`config.mk`:
```
export PLATFORM = asap7
export DESIGN_NAME = sample_window_shiftreg
export DESIGN_NICKNAME = d
export VERILOG_FILES = /design/src/rtl/sample_window_shiftreg.sv
export SDC_FILE = /design/constraint.sdc
export NUM_CORES = 1
export LEC_CHECK = 0
export ABC_CLOCK_PERIOD_IN_PS = 335
export CORE_AREA = 1.2 1.2 12.3 12.5
export CORNER = BC
export DETAILED_ROUTE_END_ITERATION = 16
export DIE_AREA = 0 0 13.5 13.7
export DONT_BUFFER_PORTS = 1
export HOLD_SLACK_MARGIN = 5.0
export SYNTH_ARGS = -nofsm -noshare
export SYNTH_HDL_FRONTEND = slang
export SYNTH_SLANG_ARGS = --single-unit
```
`constraint.sdc`:
```
# times in ps, capacitances in fF
create_clock -name clk -period 335 [get_ports clk]
set_input_delay 50.25 -clock clk [delete_from_list [all_inputs] [get_ports clk]]
set_output_delay 50.25 -clock clk [all_outputs]
set_load 5 [all_outputs]
```
`src/rtl/sample_window_shiftreg.sv`:
```
// Sliding window of the last DEPTH samples, newest in slot 0, with optional
// decimation, freeze, synchronous clear, fill tracking and indexed tap readout.
module sample_window_shiftreg #(
   parameter int WIDTH = 1,
   parameter int DEPTH = 51,
   parameter int DECIM = 1,
   parameter int IDX_W = $clog2(DEPTH),
   parameter int CNT_W = $clog2(DEPTH + 1)
) (
   input  logic                   clk,
   input  logic                   reset,
   input  logic                   clear,
   input  logic                   in_valid,
   input  logic [WIDTH-1:0]       in_data,
   input  logic                   freeze,
   input  logic [IDX_W-1:0]       tap_idx,
   output logic [DEPTH*WIDTH-1:0] window,
   output logic [WIDTH-1:0]       tap_data,
   output logic [CNT_W-1:0]       fill_count,
   output logic                   window_full,
   output logic                   out_valid
);

   localparam int DC_W = (DECIM > 1) ? $clog2(DECIM) : 1;
   localparam logic [DC_W-1:0]  DC_LAST  = DC_W'(DECIM - 1);
   localparam logic [CNT_W-1:0] FILL_MAX = CNT_W'(DEPTH);
   localparam logic [IDX_W:0]   TAP_LIM  = (IDX_W + 1)'(DEPTH);

   logic [WIDTH-1:0] slot_q [DEPTH];
   logic [DC_W-1:0]  dc_q, dc_d;
   logic [CNT_W-1:0] fill_q, fill_d;
   logic             ov_q, ov_d;
   logic             accept;

   // A candidate sample only counts towards decimation when not frozen.
   always_comb begin
      accept = 1'b0;
      dc_d   = dc_q;
      if (in_valid && !freeze) begin
         if (dc_q == DC_LAST) begin
            accept = 1'b1;
            dc_d   = '0;
         end else begin
            dc_d = dc_q + DC_W'(1);
         end
      end
   end

   always_comb begin
      fill_d = fill_q;
      if (accept && (fill_q != FILL_MAX)) begin
         fill_d = fill_q + CNT_W'(1);
      end
      ov_d = accept && (fill_d == FILL_MAX);
   end

   always_ff @(posedge clk or posedge reset) begin
      if (reset) begin
         dc_q   <= '0;
         fill_q <= '0;
         ov_q   <= 1'b0;
      end else if (clear) begin
         dc_q   <= '0;
         fill_q <= '0;
         ov_q   <= 1'b0;
      end else begin
         dc_q   <= dc_d;
         fill_q <= fill_d;
         ov_q   <= ov_d;
      end
   end

   genvar gi;
   generate
      for (gi = 0; gi < DEPTH; gi++) begin : g_slot
         logic [WIDTH-1:0] slot_d;

         if (gi == 0) begin : g_head
            assign slot_d = in_data;
         end else begin : g_body
            assign slot_d = slot_q[gi-1];
         end

         always_ff @(posedge clk or posedge reset) begin
            if (reset) begin
               slot_q[gi] <= '0;
            end else if (clear) begin
               slot_q[gi] <= '0;
            end else if (accept) begin
               slot_q[gi] <= slot_d;
            end
         end

         assign window[gi*WIDTH +: WIDTH] = slot_q[gi];
      end
   endgenerate

   // Indices past the last slot exist when DEPTH is not a power of two.
   always_comb begin
      tap_data = '0;
      if ({1'b0, tap_idx} < TAP_LIM) begin
         tap_data = slot_q[tap_idx];
      end
   end

   assign fill_count  = fill_q;
   assign window_full = (fill_q == FILL_MAX);
   assign out_valid   = ov_q;

endmodule

```
==> results of run 1 <==
[flip-flops by register name, indices dropped and copies added (netlist names)]
name,flops
window,1
g_slot.slot_d,50
out_valid,1
fill_count,6
[Yosys cell counts]
library cell  number  share of area [%]
NAND2x1           17                2.9
AOI211x1           2               0.68
OA211x2           65                 15
OR3x1              7                1.2
AND4x1             4               0.79
DFFASRHQNx1       58                 42
BUFx3              3               0.51
BUFx2             74                 10
NOR2x1             4               0.68
OAI21x1            3               0.68
AND3x1             6                1.0
OR5x1              2               0.45
AND2x2            12                2.0
BUFx4f             1               0.23
AOI21x1            1               0.23
INVx3              1               0.14
INVx1             64                5.4
INVx2              2               0.23
AO221x1            1               0.28
BUFx6f             2               0.56
OA21x2             7                1.4
XNOR2x1            1               0.34
TIEHIx1            1              0.084
NOR3x1             1               0.31
NAND2x2            1               0.28
AO22x2             1               0.28
AO21x1            66                 11
OR4x1              4               0.79
[worst max-delay path: cells and delay by family (launching register included)]
kind,cells,cell delay [ps]
AND/OR/NAND/NOR,3,58
AO/OA/AOI/OAI,2,55
flip-flops,1,40
buffers and inverters,1,23
[where the power goes]
part | switching [mW] | internal [mW] | total [mW] | leakage (nW)
Combinational | 0.0810 | 0.0493 | 0.130 | 16.1
Clock | 0.0942 | 0.129 | 0.223 | 1.46
Sequential | 0.00825 | 0.184 | 0.192 | 6.09
[per-stage QoR]
step                      utilization, %  instances
final                               43.2        488
after global routing                43.2        488
after CTS                           43.2        488
after detailed placement            41.7        472
after global placement              41.7        472
after floorplan                        -        468
[area by class of cell]
cell class	count	share of cell area, %
Multi-Input combinational cell	205	39.3
Tap cell	82	4.54
Clock buffer	14	3.32
Sequential cell	58	41.7
Inverter	67	5.70
Timing Repair Buffer	3	0.470
Clock inverter	1	0.138
Tie cell	58	4.81
[logic make-up (layout without fill, tap and decap cells)]
group | Yosys count | count (layout) | share of synthesized area, %
AOI/OAI and AO/OA | 146 | 146 | 29.3
xor gates and xnor gates | 1 | 1 | 0.338
buffers and inverters | 147 | 85 | 17.5
DFF | 58 | 58 | 42.4
other | 1 | 58 | 0.0844
and+or+nand+nor | 58 | 58 | 10.4
[worst min path at each step]
stage	startpoint	to	depth (start not counted)
3_3_place_gp	clear	fill_count[0]	1
6_report	clear	out_valid	2
2_1_floorplan	clear	fill_count[0]	1
4_1_cts	clear	out_valid	2
3_5_place_dp	clear	fill_count[0]	1
5_1_grt	clear	out_valid	2
[per-layer routing]
metal	vias up	global-route usage, %
M5	0	2.28
M1	1261	-
M6	0	0
M7	-	0
M2	1984	16.8
M3	211	14.6
M4	45	3.54
[what timing repair did]
item,in CTS,in global routing
hold buffers,1,0
setup buffers,0,0
endpoints found under the hold margin,2,0
==> impl_metrics.ini, run 1 <==
[critical_path]
rr_worst_depth = 5
worstPathRequired_ps = 285
startpoint = g_slot[9].slot_d
r2r-start = fill_count[2]
cp_slowest_stage_delay_ps = 40
r2r_slack_ps = 133
crit_fanout = 4
crit_type = flop to output pin
endpoint = tap_data
cp.arrival_ps = 224
r2r-end = out_valid
start_kind = flop
slowest_stage = DFFASRHQNx1
path_cells = INVx1, OA211x2, OR3x1, AND4x1, OR4x1, AO22x2
crit_path_end_kind = output pin

[sta]
rsz0062_at_grt = false
worst_pin_slew_ps = 226
clock_skew_ps = 2.33
max_freq_mhz = 3650
period_minus_slack_ps = 274
finalSetupViolCount = 0
finalMaxSlewViolations = 0
hold_viol = 0
fin_crit_sh_pct = 81.8
holdWs_ps = 8.16
fin_setup_tns_ps = 0
slew_headroom_pct = 29.4
setup_ws_ps = 61.1

[global_route]
grt-ovfl-total = 0
grt_start_max_net_pins = 59
grt_pass1_vias = 3130
grt_pass1_wl_um = 1770
grt_use_total_pct = 7.55

[clock_network]
root_buffer = BUFx4
cts_resized = 0
clk_latency_ps = 46
clock_sinks = 58
cts_tree = done
numCtsBuffers = 9
clk_pin_slew_ps = 15
cts_max_path_buffers = 2
htreeDepth = 3

[synth]
synth_area_um2 = 51.8
netlist_instances = 411
ys_seq_area_share_pct = 42.4
ys_ff_latch = 58
yosys_warnings = 1
synth.distinct_cells = 28
syn_area_per_cell_um2 = 0.126

[finish]
regArea_um2 = 22.0
nets = 414
multi_input_area_um2 = 20.7
design_area_um2 = 52.7
num_antenna_cells = 0
mostFrequentLayoutCells = AO21x1 (66), OA211x2 (65), INVx1 (63)
area_delta_synth_final_pct = 1.75
fillers = 680
layout_commonest_cell = AO21x1
drive_gt1_share_pct = 26.6

[placement]
gp_congestion = 0.558
dpl.hpwl_um = 768
place_area_um2 = 50.8
place_ws_ps = 85.1
portBuffers = 0

[power]
leakage_nw = 23.6
pwr_density_cell_mw_per_mm2 = 10300
total_power_uw = 546
ir_drop_v = 0.00360

[drt]
wl_um = 1150
drt_iter0_drc = 94
wl_m2_um = 425
wl_m3_um = 554
top_layer_used = M5
ant_nets = 0
m4RoutedLength_um = 128
routed_via_density = 7.17
vias = 3501
drtPass1Iterations = 2
drc_errors = 0
wire_per_inst_um = 2.35

[status]
status = completed

[floorplanning]
dieArea_um2 = 185
die_w_um = 13.5
num_io_pins = 72
placementRows = 41
coreArea_um2 = 122
fp.dieH_um = 13.7
start_util_pct = 42.5

[min_path]
min-delay-path-class = input pin to flop

[job]
drv.max_cap_violation_count = 0
Power figures use the tool's default switching activity.
==> run 2, diff against run 1 <==
ABC_CLOCK_PERIOD_IN_PS = 224   (was 335)
clock period = 224 ps   (was 335 ps; I/O delays follow)
==> run 2 against run 1 <==
  * Core utilization rose by 2.1 points
  * Hold slack worse by 3.1 ps
  * Critical path type unchanged
  * Critical endpoint unchanged
  * Sequential share of layout area decreased by 2.0 points
  * The run now ends with setup timing unresolved
==> impl_metrics.ini, run 2 (synthesis gave the netlist of run 1 again) <==
[drt]
wl_m3_um = 538
vias = 3680
ant_nets = 0
wire_per_inst_um = 2.24
m4RoutedLength_um = 121
drc_errors = 0
top_layer_used = M5
routed_via_density = 7.13
wl_um = 1150
wl_m2_um = 438
drt_iter0_drc = 114
drtPass1Iterations = 3

[clock_network]
clk_pin_slew_ps = 15
htreeDepth = 3
clk_latency_ps = 45
clock_sinks = 58
root_buffer = BUFx4
cts_tree = done
numCtsBuffers = 9
cts_max_path_buffers = 2
postCtsSetupRepairBufs = 0

[power]
ir_drop_v = 0.00753
pwr-share-comb_pct = 24.2
leakage_nw = 25.9
seqPwrFrac_pct = 33.3
p_sw_share_pct = 32.1
p_sw_uw = 277
total_power_uw = 863
clkPwrFrac_pct = 42.5
pwr_density_cell_mw_per_mm2 = 15600
p_int_uw = 586

[sta]
rsz0062_at_grt = true
fin_crit_sh_pct = 107
max_freq_mhz = 4170
holdWs_ps = 5.05
clock_skew_ps = 2.12
slew_headroom_pct = 61.8
fin_setup_tns_ps = -16.0
hold_viol = 0
worst_pin_slew_ps = 122
finalSetupViolCount = 1
finalMaxSlewViolations = 0
setup_ws_ps = -16.0
period_minus_slack_ps = 240

[floorplanning]
coreArea_um2 = 122
num_io_pins = 72
start_util_pct = 42.5
die_w_um = 13.5
fp.dieH_um = 13.7
dieArea_um2 = 185
placementRows = 41

[critical_path]
start_kind = flop
worstPathRequired_ps = 190
crit_path_end_kind = output pin
crit_fanout = 2
cp.arrival_ps = 206
crit_type = flop to output pin

[job]
drv.max_cap_violation_count = 0

[finish]
layout_commonest_cell = AO21x1
mostFrequentLayoutCells = AO21x1 (66), OA211x2 (65), INVx1 (63)
drive_gt1_share_pct = 31.3
num_antenna_cells = 0
multi_input_area_um2 = 20.7
largest_register_ffs = 50
area_delta_synth_final_pct = 6.75
nets = 441
fillers = 670
regArea_um2 = 22.0

[placement]
gp_congestion = 0.543
dpl.hpwl_um = 793
portBuffers = 0

[status]
status = finished with violations
violations = setup timing

[global_route]
grt_start_max_net_pins = 56
grt_use_total_pct = 7.55
grt_pass1_vias = 3327
grt-ovfl-total = 0
grt_pass1_wl_um = 1790

[min_path]
min-delay-path-class = input pin to asynchronous set/reset pin
[run 2: cell types whose count changed in the layout (fill, tap and decap cells not counted)]
cell / before / now
BUFx12: 1 / 2
BUFx2: 2 / 7
BUFx3: 2 / 24
BUFx6f: 0 / 1
INVx3: 2 / 1
[run 2: power by group through the flow]
stage,sequential [mW],clock [mW],combinational [mW]
4_1_cts,0.288,0.370,0.210
3_5_place_dp,0.294,0,0.207
2_1_floorplan,0.292,0,0.219
3_3_place_gp,0.294,0,0.206
6_report,0.287,0.367,0.209
5_1_grt,0.289,0.383,0.220
[run 2: layout make-up]
type                            count  share of cell area, %
Sequential cell                    58                   39.7
Multi-Input combinational cell    205                   37.5
Inverter                           67                   5.43
Timing Repair Buffer               30                   4.72
Tie cell                           58                   4.59
Tap cell                           82                   4.32
Clock buffer                       16                   3.72
[run 2: worst paths after layout]
kind	startpoint	to	slack (ps)	cells after the start
worst min register to register	fill_count[3]	fill_count[3]	52	2
worst min-delay path	reset	g_slot[40].slot_d	5	2
worst max-delay path	g_slot[12].slot_d	tap_data	-16	6
min in group clk	in_data	g_slot[1].slot_d	8	2
worst max register to register	fill_count[2]	out_valid	41	5
max in group asynchronous	reset	g_slot[9].slot_d	156	3
[run 2: layer usage]
metal,up-vias,global-route usage [%]
M1,1317,-
M2,2108,16.6
M3,207,14.1
M4,48,3.90
M5,0,2.75
M6,0,0
M7,-,0
[run 2: per-stage QoR]
step	setup slack, ps	cells	area, um2	utilization (%)
finish	-16.0	516	55.3	45.4
global route	-21.8	516	55.3	45.4
CTS	-16.0	516	55.3	45.4
detailed placement	26.6	495	52.9	43.4
global placement	28.1	495	52.9	43.4
floorplan	20.9	468	54.3	-
[run 2: what timing repair did]
item,in CTS,in global routing
hold buffers,5,0
endpoints found under the hold margin,33,0
setup endpoints to repair,1,1
gates resized for setup,0,0
pin swaps,6,0
[run 2: worst max-delay path: stages (launching register included)]
cell and delay (ps):
DFFASRHQNx1 45, NAND2x1 7, OA211x2 25, OR3x1 20, AND4x1 12, OR4x1 24
AO22x2 26
